## src/rtl/load_store_unit_if.sv

```systemverilog
// Data-bus bundle between the load/store unit and the memory fabric.
// Master drives the request (req/we/addr/wdata/be); slave answers with ack/rdata.
// Ports: bus_req, bus_we, bus_addr[31:0], bus_wdata[31:0], bus_be[3:0], bus_ack, bus_rdata[31:0].
interface load_store_unit_if;
  logic        bus_req;
  logic        bus_we;
  logic [31:0] bus_addr;
  logic [31:0] bus_wdata;
  logic [3:0]  bus_be;
  logic        bus_ack;
  logic [31:0] bus_rdata;

  modport master (
    output bus_req, bus_we, bus_addr, bus_wdata, bus_be,
    input  bus_ack, bus_rdata
  );

  modport slave (
    input  bus_req, bus_we, bus_addr, bus_wdata, bus_be,
    output bus_ack, bus_rdata
  );
endinterface

```

## src/rtl/load_store_unit.sv

```systemverilog
// Purpose: single-outstanding load/store unit bridging the core to a req/ack data bus.
// Latency: 3 cycles minimum (IDLE, BUS, DONE); BUS lasts until ack or TIMEOUT wait cycles.
// Backpressure: stall holds the core while a request is pending; bus_req held until ack or timeout.
//
// Ports: clk, rst_n (async, active-low); mem_rd/mem_wr/funct3/addr/wdata from the core;
// load_data/stall back to the core; bus_err timeout pulse; bus = data-bus master modport.
// Option: define LSU_MISALIGN_TRAP_EN to add the misalign output and trap unaligned H/W
// accesses without touching the bus; otherwise the low address bits are ignored.
module load_store_unit #(
  parameter int unsigned TIMEOUT = 16
) (
  input  logic        clk,
  input  logic        rst_n,
  input  logic        mem_rd,
  input  logic        mem_wr,
  input  logic [2:0]  funct3,
  input  logic [31:0] addr,
  input  logic [31:0] wdata,
  output logic [31:0] load_data,
  output logic        stall,
  output logic        bus_err,
`ifdef LSU_MISALIGN_TRAP_EN
  output logic        misalign,
`endif
  load_store_unit_if.master bus
);

  // Last BUS wait cycle before the timeout fires (counter counts 0..TIMEOUT-1).
  localparam logic [7:0] LP_CNT_LAST = 8'(TIMEOUT - 1);

  typedef enum logic [1:0] {
    S_IDLE = 2'd0,
    S_BUS  = 2'd1,
    S_DONE = 2'd2
  } state_t;

  state_t      r_state;
  state_t      w_state_nxt;

  // Request latched on IDLE exit so the core-side inputs may change freely afterwards.
  logic        r_we;
  logic [2:0]  r_f3;
  logic [31:0] r_addr;
  logic [31:0] r_wdata;

  logic [7:0]  r_cnt;
  logic [31:0] r_load_data;
  logic        r_bus_err;

  logic        w_req;
  logic        w_bus_req;
  logic        w_ack_hit;
  logic        w_timeout;
  logic [3:0]  w_be;
  logic [31:0] w_wdat;
  logic [7:0]  w_byte;
  logic [15:0] w_half;
  logic        w_sign;
  logic [31:0] w_fmt;

`ifdef LSU_MISALIGN_TRAP_EN
  logic        w_misal;
  logic        w_trap;
  logic        r_misalign;

  // funct3[1:0]==01 is a halfword; funct3[1]==1 covers W and every reserved code (treated as W).
  assign w_misal = ((funct3[1:0] == 2'b01) & addr[0]) | (funct3[1] & (|addr[1:0]));
`endif

  // A simultaneous load+store request is a store.
  assign w_req = mem_rd | mem_wr;

  // ---------------------------------------------------------------- FSM state register
  always_ff @(posedge clk or negedge rst_n) begin
    if (!rst_n) begin
      r_state <= S_IDLE;
    end else begin
      r_state <= w_state_nxt;
    end
  end

  // ---------------------------------------------------------------- FSM next state / outputs
  always_comb begin
    w_state_nxt = r_state;
    stall       = 1'b0;
    w_bus_req   = 1'b0;
    w_ack_hit   = 1'b0;
    w_timeout   = 1'b0;
`ifdef LSU_MISALIGN_TRAP_EN
    w_trap      = 1'b0;
`endif
    case (r_state)
      S_IDLE: begin
        stall = w_req;
        if (w_req) begin
`ifdef LSU_MISALIGN_TRAP_EN
          if (w_misal) begin
            w_trap      = 1'b1;
            w_state_nxt = S_DONE;
          end else begin
            w_state_nxt = S_BUS;
          end
`else
          w_state_nxt = S_BUS;
`endif
        end
      end
      S_BUS: begin
        stall     = 1'b1;
        w_bus_req = 1'b1;
        // Ack is checked first so an ack on the final wait cycle beats the timeout.
        if (bus.bus_ack) begin
          w_ack_hit   = 1'b1;
          w_state_nxt = S_DONE;
        end else if (r_cnt == LP_CNT_LAST) begin
          w_timeout   = 1'b1;
          w_state_nxt = S_DONE;
        end
      end
      S_DONE: begin
        w_state_nxt = S_IDLE;
      end
      default: begin
        w_state_nxt = S_IDLE;
      end
    endcase
  end

  // ---------------------------------------------------------------- request latch
  always_ff @(posedge clk or negedge rst_n) begin
    if (!rst_n) begin
      r_we    <= 1'b0;
      r_f3    <= 3'b000;
      r_addr  <= '0;
      r_wdata <= '0;
    end else if ((r_state == S_IDLE) && w_req) begin
      r_we    <= mem_wr;
      r_f3    <= funct3;
      r_addr  <= addr;
      r_wdata <= wdata;
    end
  end

  // ---------------------------------------------------------------- bus wait counter
  // Held at zero outside BUS, which gives the clear-on-entry behaviour for free.
  always_ff @(posedge clk or negedge rst_n) begin
    if (!rst_n) begin
      r_cnt <= '0;
    end else if (r_state != S_BUS) begin
      r_cnt <= '0;
    end else if (!bus.bus_ack) begin
      r_cnt <= r_cnt + 8'd1;
    end
  end

  // ---------------------------------------------------------------- store lanes / byte enables
  always_comb begin
    case (r_f3[1:0])
      2'b00: begin
        w_be   = 4'b0001 << r_addr[1:0];
        w_wdat = {4{r_wdata[7:0]}};
      end
      2'b01: begin
        w_be   = 4'b0011 << {r_addr[1], 1'b0};
        w_wdat = {2{r_wdata[15:0]}};
      end
      default: begin
        w_be   = 4'b1111;
        w_wdat = r_wdata;
      end
    endcase
    // Loads always fetch the whole word; lane selection happens on the way back.
    if (!r_we) begin
      w_be = 4'b1111;
    end
  end

  assign bus.bus_req   = w_bus_req;
  assign bus.bus_we    = w_bus_req & r_we;
  assign bus.bus_be    = w_bus_req ? w_be : 4'b0000;
  assign bus.bus_addr  = w_bus_req ? {r_addr[31:2], 2'b00} : 32'h0;
  assign bus.bus_wdata = w_bus_req ? w_wdat : 32'h0;

  // ---------------------------------------------------------------- load formatting
  assign w_sign = ~r_f3[2];

  always_comb begin
    case (r_addr[1:0])
      2'd0:    w_byte = bus.bus_rdata[7:0];
      2'd1:    w_byte = bus.bus_rdata[15:8];
      2'd2:    w_byte = bus.bus_rdata[23:16];
      default: w_byte = bus.bus_rdata[31:24];
    endcase
    w_half = r_addr[1] ? bus.bus_rdata[31:16] : bus.bus_rdata[15:0];
    case (r_f3[1:0])
      2'b00:   w_fmt = {{24{w_sign & w_byte[7]}}, w_byte};
      2'b01:   w_fmt = {{16{w_sign & w_half[15]}}, w_half};
      default: w_fmt = bus.bus_rdata;
    endcase
  end

  // ---------------------------------------------------------------- result / status registers
  // load_data only changes on the edge into DONE, so it is valid in DONE and held afterwards.
  always_ff @(posedge clk or negedge rst_n) begin
    if (!rst_n) begin
      r_load_data <= '0;
    end else if (w_ack_hit && !r_we) begin
      r_load_data <= w_fmt;
    end else if (w_timeout) begin
      r_load_data <= '0;
`ifdef LSU_MISALIGN_TRAP_EN
    end else if (w_trap) begin
      r_load_data <= '0;
`endif
    end
  end

  // Set on the edge into DONE; DONE lasts one cycle so this is a single-cycle pulse.
  always_ff @(posedge clk or negedge rst_n) begin
    if (!rst_n) begin
      r_bus_err <= 1'b0;
    end else begin
      r_bus_err <= w_timeout;
    end
  end

`ifdef LSU_MISALIGN_TRAP_EN
  always_ff @(posedge clk or negedge rst_n) begin
    if (!rst_n) begin
      r_misalign <= 1'b0;
    end else begin
      r_misalign <= w_trap;
    end
  end

  assign misalign = r_misalign;
`endif

  assign load_data = r_load_data;
  assign bus_err   = r_bus_err;

endmodule

```

## src/flat_wrapper.sv

```systemverilog
// flat-port wrapper written by rule: the top's interface ports become plain ports
module load_store_unit_flat 
#(
  parameter int unsigned TIMEOUT = 16
)
  (clk, rst_n, mem_rd, mem_wr, funct3, addr, wdata, load_data, stall, bus_err, bus_bus_req, bus_bus_we, bus_bus_addr, bus_bus_wdata, bus_bus_be, bus_bus_ack, bus_bus_rdata);
  load_store_unit_if bus_i ();
  input  logic clk;
  input  logic rst_n;
  input  logic mem_rd;
  input  logic mem_wr;
  input  logic [2:0] funct3;
  input  logic [31:0] addr;
  input  logic [31:0] wdata;
  output logic [31:0] load_data;
  output logic stall;
  output logic bus_err;
  output wire logic [$bits(bus_i.bus_req)-1:0] bus_bus_req;
  output wire logic [$bits(bus_i.bus_we)-1:0] bus_bus_we;
  output wire logic [$bits(bus_i.bus_addr)-1:0] bus_bus_addr;
  output wire logic [$bits(bus_i.bus_wdata)-1:0] bus_bus_wdata;
  output wire logic [$bits(bus_i.bus_be)-1:0] bus_bus_be;
  input wire logic [$bits(bus_i.bus_ack)-1:0] bus_bus_ack;
  input wire logic [$bits(bus_i.bus_rdata)-1:0] bus_bus_rdata;
  assign bus_bus_req = bus_i.bus_req;
  assign bus_bus_we = bus_i.bus_we;
  assign bus_bus_addr = bus_i.bus_addr;
  assign bus_bus_wdata = bus_i.bus_wdata;
  assign bus_bus_be = bus_i.bus_be;
  assign bus_i.bus_ack = bus_bus_ack;
  assign bus_i.bus_rdata = bus_bus_rdata;
  load_store_unit #(.TIMEOUT(TIMEOUT)) u_core (.clk(clk), .rst_n(rst_n), .mem_rd(mem_rd), .mem_wr(mem_wr), .funct3(funct3), .addr(addr), .wdata(wdata), .load_data(load_data), .stall(stall), .bus_err(bus_err), .bus(bus_i));
endmodule
```

## config.mk

```make
export PLATFORM = asap7
export DESIGN_NAME = load_store_unit_flat
export DESIGN_NICKNAME = d
export VERILOG_FILES = /design/src/rtl/load_store_unit_if.sv /design/src/rtl/load_store_unit.sv /design/src/flat_wrapper.sv
export SDC_FILE = /design/constraint.sdc
export NUM_CORES = 1
export LEC_CHECK = 0
export BUFFER_PORTS_ARGS = -buffer_cell BUFx2_ASAP7_75t_R
export CAP_MARGIN = 20
export CORE_MARGIN = 1.2
export CORE_UTILIZATION = 51
export CORNER = TC
export CTS_BUF_LIST = BUFx8_ASAP7_75t_R BUFx16f_ASAP7_75t_R
export DETAILED_ROUTE_END_ITERATION = 6
export PLACE_DENSITY_LB_ADDON = 0.15
export RECOVER_POWER = 100
export SETUP_SLACK_MARGIN = 30.0
export SYNTH_ARGS = -nofsm -noshare
export SYNTH_HDL_FRONTEND = slang
export SYNTH_SLANG_ARGS = --single-unit
```

## constraint.sdc

```tcl
# times in ps, capacitances in fF
create_clock -name clk -period 470 [get_ports clk]
set_input_delay 94 -clock clk [delete_from_list [all_inputs] [get_ports clk]]
set_output_delay 94 -clock clk [all_outputs]
set_load 2 [all_outputs]
```

==> results of run 1 <==
## placed cells by master (no fill, tap or decap), types with 2 or more instances in the layout
master,count
AND2x2,47
AND3x1,28
AO21x1,92
AO221x1,8
AO222x2,7
AO22x1,3
AO22x2,14
AO32x1,17
AOI211x1,8
AOI21x1,4
BUFx2,213
BUFx3,2
BUFx8,10
DFFASRHQNx1,111
INVx1,59
INVx2,2
NAND2x1,23
NAND2x2,2
NOR2x1,80
OA211x2,26
OA21x2,7
OR2x2,12
OR3x1,21
TIEHIx1,111
TIELOx1,2
## per-stage QoR
step | area [um2] | hold slack, ps | total power, mW | std cells | utilization
floorplan | 94.2 | 63.3 | 1.26 | 742 | -
global placement | 109 | 65.3 | 1.45 | 999 | 0.637
detailed placement | 109 | 67.3 | 1.46 | 999 | 0.637
CTS | 111 | 54.6 | 1.63 | 1015 | 0.650
global route | 111 | 52.3 | 1.68 | 1015 | 0.648
finish | 111 | 54.6 | 1.62 | 1015 | 0.648
## worst paths after layout
kind                                            from                    to  cells past startpoint
worst max-delay path                u_core.r_addr[1]         bus_bus_be[2]                      4
worst min-delay path                       wdata[25]    u_core.r_wdata[25]                      2
worst max register to register        u_core.r_f3[0]  u_core.load_data[15]                      6
worst min register to register  u_core.load_data[26]  u_core.load_data[26]                      2
max in group asynchronous                      rst_n  u_core.load_data[23]                      2
min in group asynchronous                      rst_n    u_core.r_wdata[20]                      1
## cells by family (layout without fill, tap and decap cells)
| family | after synthesis | count (layout) | share of synthesized area |
|---|---|---|---|
| DFF | 111 | 111 | 0.471 |
| AOI/OAI and AO/OA | 187 | 187 | 0.231 |
| and+or+nand+nor | 217 | 217 | 0.218 |
| other | 2 | 113 | 0.000979 |
| buffers and inverters | 112 | 289 | 0.0759 |
| xor gates and xnor gates | 2 | 2 | 0.00375 |
## state kept, by name, indices dropped and copies added (netlist names)
register / flops
u_core.load_data: 32
u_core.r_addr: 32
u_core.r_wdata: 32
u_core.r_cnt: 8
u_core.r_f3: 3
u_core.r_state: 2
u_core.bus_err: 1
u_core.r_we: 1
## final cells by class
type / instances / area [um2] / share of cell area
multi-input combinational: 406 / 40.3 / 0.365
timing repair buffer: 216 / 15.8 / 0.143
tie: 113 / 4.94 / 0.0447
sequential: 111 / 42.1 / 0.380
clock buffer: 10 / 1.75 / 0.0158
tap: 96 / 2.80 / 0.0253
clock inverter: 5 / 0.321 / 0.00290
inverter: 58 / 2.55 / 0.0231
## where the power goes
part           internal (mW)  switching (mW)  leakage [nW]
clock network         0.0761          0.0919          2.69
registers              0.426          0.0980          18.4
logic                  0.441           0.485          51.4
## per-layer routing
layer  global-route usage  up-vias
M7                      0        -
M6                      0        0
M5                 0.0414        4
M4                 0.0435      126
M3                  0.217      576
M2                  0.235     3775
M1                      -     2601
## what timing repair did
| action | in CTS | in global routing |
|---|---|---|
| hold endpoints to repair | 0 | 0 |
| resized for setup | 0 | 1 |
| cloned | 0 | 0 |
| setup buffers | 1 | 0 |
| hold buffers | 0 | 0 |
| endpoints found under the setup margin | 11 | 1 |
==> metrics.md, run 1 <==
| Metric | Value |
|---|---|
| Nets | 1019 |
| Crit path max-delay family | compound AO/OA/AOI/OAI gates |
| WS Path Type | reg -> out |
| Worst-margin pin slew | 289 ps |
| DR WL M3 | 1090 um |
| Worst Setup Slack, final | 39.3 ps |
| Final setup fails | 0 |
| Die H | 15.6 um |
| Slew Viols, Final | 0 |
| Clock skew | 4.27 ps |
| Register bit total from synthesis | 111 |
| Clock root cell | BUFx8 |
| M2 WL | 736 um |
| Final hold violation count | 0 |
| Vias post-DR | 7082 |
| Largest net degree at the start of global routing | 65 |
| Worst VDD drop | 4.74 mV |
| DRT Wirelength | 2230 um |
| Outcome | finished clean |
| Io pins | 208 |
| Slew Limit Headroom | 0.0955 |
| Syn Area/Cell | 0.142 um2 |
| H-tree lvl count | 3 |
| CP arrival | 337 ps |
| Drt drc | 0 |
| Setup_tns | 0 ps |
| Clock transition at path regs | 22 ps |
| Cell Area, Synth | 89.4 um2 |
| Vias per inst | 6.98 |
| Share of post-route cells with drive strength above 1 | 0.379 |
| Vias in the first global route | 6646 |
| CTS sink cnt | 111 |
| Critical Path RT | 376 ps |
| Hold Crit Class | in -> reg |
| PortBufs | 205 |
| CTS Buf Count | 9 |
| Reg2reg setup slack | 40 ps |
| Layout area overhead | 23.8% |
| Pleak | 72.5 nW |
| Critical path cell sequence | INVx1, OA211x2, OA21x2, BUFx2 |
| Ys async rst share | 1.00 |
| DIE AREA | 245 um2 |
| Core area | 171 um2 |
| RSZ-0062 raised after global routing | false |
| Clock period minus worst slack | 431 ps |
| Pwr dens | 14600 mW/mm2 |
| DRT iter0 DRCs | 277 |
| CP startpoint kind | flop |
| CTS tree | built |
| Skew-Pair Late Insertion Delay | 56 ps |
| Crit path buffers/inverters | 2 |
| Post-route ant nets | 0 |
| Max Clk Rate | 2320 MHz |
| CP Capture Type | output port |
| CP max stage delay | 95 ps |
| Top post-synthesis cells by count | DFFASRHQNx1, AO21x1, NOR2x1 |
| Wire per inst | 2.20 um |
| Hpwl dp | 1700 um |
| Total GRT Usage | 0.109 |
| Die width | 15.6 um |
| Seq/Total Area, Yosys | 0.471 |
| First-pass GRT wire length | 3410 um |
| Post-synthesis cell type count | 32 |
| Synth Flop Type | DFFASRHQNx1 |
| Cell taking the most area after synthesis | DFFASRHQNx1 |
| Syn. warnings | 1 |
| Fill cells | 945 |
| Routed wl M4 | 284 um |
| Num rows | 48 |
| Cells after Synth | 631 |
| Starting Density | 0.523 |
| CP Max Fanout | 13 |
| Synth area leaders | DFFASRHQNx1, AO21x1, NOR2x1 |
| Ant. Diodes | 0 |
| Max Buffers Root-to-Sink | 2 |
| Most common cell in the netlist | DFFASRHQNx1 |
| Pre-CTS setup slack | 90.4 ps |
| Part of the cycle the worst path needs | 0.916 |
| DRT Pass-1 Iters | 4 |
| Max Cap Violations | 0 |
| Remaining global-route overflow | 0 |
| Worst path slowest cell | DFFASRHQNx1 |
| Post-synth top area share | 0.471 |
| Placer congestion estimate | 0.591 |
No activity file was read; power rests on OpenSTA's default activity.
==> run 2, diff against run 1 <==
--- a/config.mk
+++ b/config.mk
@@ -8,7 +8,7 @@
 export BUFFER_PORTS_ARGS = -buffer_cell BUFx2_ASAP7_75t_R
 export CAP_MARGIN = 20
 export CORE_MARGIN = 1.2
-export CORE_UTILIZATION = 51
+export CORE_UTILIZATION = 45
 export CORNER = TC
 export CTS_BUF_LIST = BUFx8_ASAP7_75t_R BUFx16f_ASAP7_75t_R
 export DETAILED_ROUTE_END_ITERATION = 6
==> run 2 against run 1 <==
Against the previous run: critical path depth did not move; worst setup slack got worse by 1.4 ps; wire length rose by 1.9%.
==> metrics.md, run 2 (synthesis gave the netlist of run 1 again) <==
| Metric | Value |
|---|---|
| DRT iter0 DRCs | 212 (-23%) |
| Die width | 16.5 um (+5.5%) |
| Die H | 16.5 um (+5.5%) |
| Flip-flop and latch area | 42.1 um2 (unchanged) |
| Worst-margin pin slew | 294 ps (+4.53 ps) |
| Clock skew | 3.62 ps (-0.657 ps) |
| Clock root cell | BUFx8 |
| Remaining global-route overflow | 0 (unchanged) |
| CP arrival | 338 ps (about the same) |
| FF-to-FF Start | u_core.r_state[1] |
| DIE AREA | 272 um2 (+11%) |
| CP Capture Type | output port |
| Dpl cell area | 109 um2 (+0.24%) |
| DRT Wirelength | 2280 um (+1.9%) |
| CP startpoint kind | flop |
| Io pins | 208 (unchanged) |
| Final Instance Area | 111 um2 (+0.44%) |
| Multi-input logic area | 40.4 um2 (+0.14%) |
| CTS Buf Count | 9 (unchanged) |
| Vias post-DR | 7050 (-0.45%) |
| DRT Pass-1 Iters | 4 (unchanged) |
| DR WL M3 | 1060 um (-2.7%) |
| Hold_sp | addr[27] |
| Slew Viols, Final | 0 (unchanged) |
| Skew-Pair Late Insertion Delay | 56 ps (about the same) |
| Starting Density | 0.462 (-0.0611) |
| Routed wl M4 | 331 um (+17%) |
| Vias in the first global route | 6652 (+0.090%) |
| Worst VDD drop | 4.01 mV (-15%) |
| Vias per inst | 6.89 (-1.2%) |
| PortBufs | 205 (unchanged) |
| Critical Path RT | 376 ps (about the same) |
| Most frequent cells in the layout | BUFx2, DFFASRHQNx1, TIEHIx1 |
| Nets | 1020 (+0.098%) |
| WS Path Type | reg -> out |
| Final hold violation count | 0 (unchanged) |
| Slew Limit Headroom | 0.0813 (-0.0141) |
| Max Clk Rate | 2310 MHz (-0.32%) |
| Num rows | 51 (+6.3%) |
| RSZ-0062 raised after global routing | false |
| Fill cells | 1072 (+13%) |
| Share of post-route cells with drive strength above 1 | 0.383 (+0.00461) |
| CTS tree | built |
| Hold_buf cts | 0 (unchanged) |
| Outcome | finished clean |
| CP Max Fanout | 13 (unchanged) |
| Pleak | 72.9 nW (+0.53%) |
| Largest net degree at the start of global routing | 62 (-4.6%) |
| H-tree lvl count | 3 (unchanged) |
| Hpwl dp | 1720 um (+0.96%) |
| Clock period minus worst slack | 432 ps (+1.38 ps) |
| Max Buffers Root-to-Sink | 2 (unchanged) |
| Core area | 193 um2 (+13%) |
| Layout area overhead | 24.3% |
| Placer congestion estimate | 0.581 (-1.6%) |
| CTS sink cnt | 111 (unchanged) |
| Power, Total | 1.63 mW (+0.68%) |
| Ant. Diodes | 0 (unchanged) |
| Drt drc | 0 (unchanged) |
| Wire per inst | 2.22 um (+1.1%) |
| Part of the cycle the worst path needs | 0.919 (+0.00293) |
| Post-route ant nets | 0 (unchanged) |
| Pwr dens | 14700 mW/mm2 (+0.24%) |
| Max Cap Violations | 0 (unchanged) |
| First-pass GRT wire length | 3460 um (+1.2%) |
| Crit. Startpoint | u_core.r_addr[1] |
| Hold Crit Class | in -> reg |
| M2 WL | 757 um (+2.9%) |
| Final setup fails | 0 (unchanged) |
| Clock transition at path regs | 22 ps (about the same) |
| Most common cell after layout, fill and taps aside | BUFx2 |
| Setup_tns | 0 ps (unchanged) |
| Total GRT Usage | 0.101 (-0.00833) |
run 2: timing repair:
action	4_1_cts	5_1_grt
resized for setup	0	1
setup buffers	1	0
setup endpoints to repair	16	1
run 2: metal layers:
| layer | part of all wire | GRT usage | vias up |
|---|---|---|---|
| M2 | 0.33 | 0.222 | 3780 |
| M6 | 0 | 0 | 0 |
| M7 | 0 | 0 | - |
| M1 | - | - | 2603 |
| M3 | 0.46 | 0.194 | 541 |
| M5 | 0.056 | 0.0372 | 4 |
| M4 | 0.15 | 0.0435 | 122 |
run 2: metrics by stage:
step                 util  setup WS, ps  instances  hold WS (ps)
global route        0.575          23.2       1023          50.8
detailed placement  0.564          90.6       1006          67.2
global placement    0.564          96.7       1006          65.2
floorplan               -           134        742          63.3
finish              0.575          37.9       1023          54.3
CTS                 0.576          38.8       1023          53.8
run 2: final cells by class:
type,instances,share of cell area
Sequential cell,111,0.379
Multi-Input combinational cell,406,0.364
Clock inverter,6,0.00486
Clock buffer,10,0.0157
Tap cell,102,0.0268
Tie cell,113,0.0445
Inverter,58,0.0230
Timing Repair Buffer,217,0.143
run 2: final timing paths:
| check | cells past startpoint | to | slack [ps] |
|---|---|---|---|
| setup / recovery | 4 | bus_bus_be[2] | 38 |
| hold / removal | 2 | u_core.r_addr[27] | 54 |
| setup reg to reg | 5 | u_core.r_wdata[3] | 96 |
| hold reg to reg | 1 | u_core.r_cnt[6] | 66 |
| max in group asynchronous | 2 | u_core.r_wdata[7] | 213 |
| min in group asynchronous | 1 | u_core.load_data[2] | 87 |
run 2: power breakdown:
part / switching, mW / internal (mW)
clock: 0.0997 / 0.0791
combinational: 0.488 / 0.441
sequential: 0.0964 / 0.426
total: 0.684 / 0.946
run 2: worst max-delay path, stage by stage (launching register included):
cell	delay (ps)
DFFASRHQNx1	96
INVx1	61
OA211x2	72
OA21x2	29
BUFx2	22
==> run 3, diff against run 2 <==
==> constraint.sdc (replaced) <==
# times in ps, capacitances in fF
create_clock -name clk -period 470 [get_ports clk]
set_input_delay 23.5 -clock clk [delete_from_list [all_inputs] [get_ports clk]]
set_output_delay 23.5 -clock clk [all_outputs]
set_load 2 [all_outputs]
==> run 3 against run 2 <==
Against the previous run: sequential power grew 2%; register-to-register slack lost 48 ps; combinational power is essentially flat; worst setup slack gained 11 ps; wire length grew 2.7%; final cell count grew 7.6%; non-clock buffer count grew 78; sequential share of layout area shrank 1.8 points; largest power group unchanged.
==> metrics.md, run 3 (synthesis gave the netlist of run 1 again) <==
| Metric | Value |
|---|---|
| Pre-CTS setup slack | 94.3 ps (+3.73 ps) |
| PortBufs | 205 (unchanged) |
| Worst Setup Slack, final | 48.6 ps (+10.6 ps) |
| CTS sink cnt | 111 (unchanged) |
| Placed Cells | 1004 (-0.20%) |
| Crit path max-delay family | simple AND/OR/NAND/NOR gates |
| Num rows | 51 (unchanged) |
| Crit path buffers/inverters | 0 (-2) |
| Vias post-DR | 7447 (+5.6%) |
| Die width | 16.5 um (unchanged) |
| Largest net degree at the start of global routing | 70 (+13%) |
| Max Cap Violations | 0 (unchanged) |
| Flop pwr share | 0.325 (+0.005) |
| Critical path cell sequence | NAND2x2, NOR2x2, AO22x1, OR3x1, AO32x1 |
| # Post-CTS Setup Buffers | 0 (-1) |
| Wire per inst | 2.12 um (-4.6%) |
| Hold_buf cts | 57 (+57) |
| Worst-margin pin slew | 311 ps (+17.2 ps) |
| Clock skew | 4.75 ps (+1.14 ps) |
| Clock transition at path regs | 21 ps (about the same) |
| Final setup fails | 0 (unchanged) |
| First-pass GRT wire length | 3530 um (+2.1%) |
| Most common cell after layout, fill and taps aside | BUFx2 |
| Most frequent cells in the layout | BUFx2, DFFASRHQNx1, TIEHIx1 |
| CP max stage delay | 109 ps (+13 ps) |
| Worst path slowest cell | DFFASRHQNx1 |
| Share of post-route cells with drive strength above 1 | 0.429 (+0.0462) |
| CTS resizes | 0 (unchanged) |
| Pwr dens | 14000 mW/mm2 (-4.4%) |
| Power, Total | 1.64 mW (+0.40%) |
| Fill cells | 1028 (-4.1%) |
| Slew Viols, Final | 0 (unchanged) |
| Outcome | finished clean |
| Clock root cell | BUFx8 |
| Die H | 16.5 um (unchanged) |
| Hold Crit Class | in -> reg |
| Io pins | 208 (unchanged) |
| M4 Use GR | 0.0372 (-0.00628) |
| Part of the cycle the worst path needs | 0.897 (-0.0226) |
| Clock power share | 0.109 (about the same) |
| Final hold violation count | 0 (unchanged) |
| WS Path Type | reg -> reg |
| DRT Pass-1 Iters | 4 (unchanged) |
| FF-to-FF Start | u_core.r_f3[0] |
| CTS tree | built |
| Busiest metal layer after global routing | M2 |
| Cell internal pwr | 0.951 mW (+0.58%) |
| Critical Path RT | 520 ps (+144 ps) |
| Crit. Startpoint | u_core.r_f3[0] |
| Max Clk Rate | 2370 MHz (+2.5%) |
| Pleak | 78.1 nW (+7.3%) |
| CP Capture Type | flop |
| Drt drc | 0 (unchanged) |
| Placer congestion estimate | 0.568 (-2.3%) |
| Vias in the first global route | 6889 (+3.6%) |
| Flip-flop and latch area | 42.1 um2 (unchanged) |
| CP startpoint kind | flop |
| Non-filler cells, final | 1101 (+7.6%) |
| Sw Share | 0.419 (-0.00104) |
| Core area | 193 um2 (unchanged) |
| Nets | 1098 (+7.6%) |
| Clock period minus worst slack | 421 ps (-10.6 ps) |
| Skew-Pair Late Insertion Delay | 58 ps (about the same) |
| Ant. Diodes | 0 (unchanged) |
| RSZ-0062 raised after global routing | false |
| Switching pwr | 0.685 mW (+0.15%) |
| Logic pwr share | 0.566 (-0.004) |
| CTS Buf Count | 9 (unchanged) |
| Post-route ant nets | 0 (unchanged) |
| CP Max Fanout | 25 (+12) |
| Hpwl dp | 1710 um (-0.17%) |
| Remaining global-route overflow | 0 (unchanged) |
| Total GRT Usage | 0.102 (+0.00108) |
| DIE AREA | 272 um2 (unchanged) |
| Setup_tns | 0 ps (unchanged) |
| Hold_sp | wdata[19] |
| DRT iter0 DRCs | 199 (-6.1%) |
| Slew Limit Headroom | 0.0276 (-0.0537) |
| Worst VDD drop | 4.05 mV (+1.1%) |
| Vias per inst | 6.76 (-1.9%) |
| Global routing usage on M3 | 0.207 (+0.0132) |
| DRT Wirelength | 2340 um (+2.7%) |
| Multi-input logic area | 40.2 um2 (-0.47%) |
| Starting Density | 0.462 (unchanged) |
| Layout area overhead | 30.5% |
| H-tree lvl count | 3 (unchanged) |
| Max Buffers Root-to-Sink | 2 (unchanged) |
| M2 Use GR | 0.223 (+0.00158) |
| CP arrival | 472 ps (+134 ps) |
run 3: cell count changes in the layout (fill, tap and decap cells not counted), sizes merged:
| cell | previous run | this run |
|---|---|---|
| BUF | 227 | 305 |
run 3: cell type report:
class	instances	area share
multi-input combinational	406	0.345
timing repair buffer	295	0.185
clock buffer	10	0.0150
sequential	111	0.361
tap	102	0.0255
tie	113	0.0424
inverter	58	0.0219
clock inverter	6	0.00462
run 3: per-layer routing:
metal	routed length, um	up-vias
M1	-	2760
M2	760	4004
M3	1140	578
M4	325	105
M5	117	0
M6	0	0
M7	0	-
run 3: worst paths after layout:
kind,endpoint,slack (ps),cells after the start
max in group asynchronous,u_core.r_addr[24],252,2
min in group asynchronous,u_core.load_data[2],27,1
worst min-delay path,u_core.r_wdata[19],1,3
worst max register to register,u_core.load_data[17],49,5
worst min register to register,u_core.r_cnt[6],65,1
worst max-delay path,u_core.load_data[17],49,5
run 3: power groups by stage:
stage	clock network, mW	registers [mW]	logic (mW)
2_1_floorplan	0	0.509	0.751
3_3_place_gp	0	0.536	0.908
3_5_place_dp	0	0.538	0.918
4_1_cts	0.181	0.531	0.928
5_1_grt	0.189	0.540	0.973
6_report	0.179	0.532	0.926
run 3: tightest hold or removal path, cell delays in order:
cell and delay, ps:
BUFx2 15, AND2x2 19, AO21x1 18
run 3: metrics by stage:
step	hold WS [ps]	util	area, um2
2_1_floorplan	2.34	-	94.2
3_3_place_gp	48.1	0.563	109
3_5_place_dp	48.3	0.563	109
4_1_cts	0.0535	0.597	115
5_1_grt	-0.556	0.603	117
6_report	1.34	0.603	117
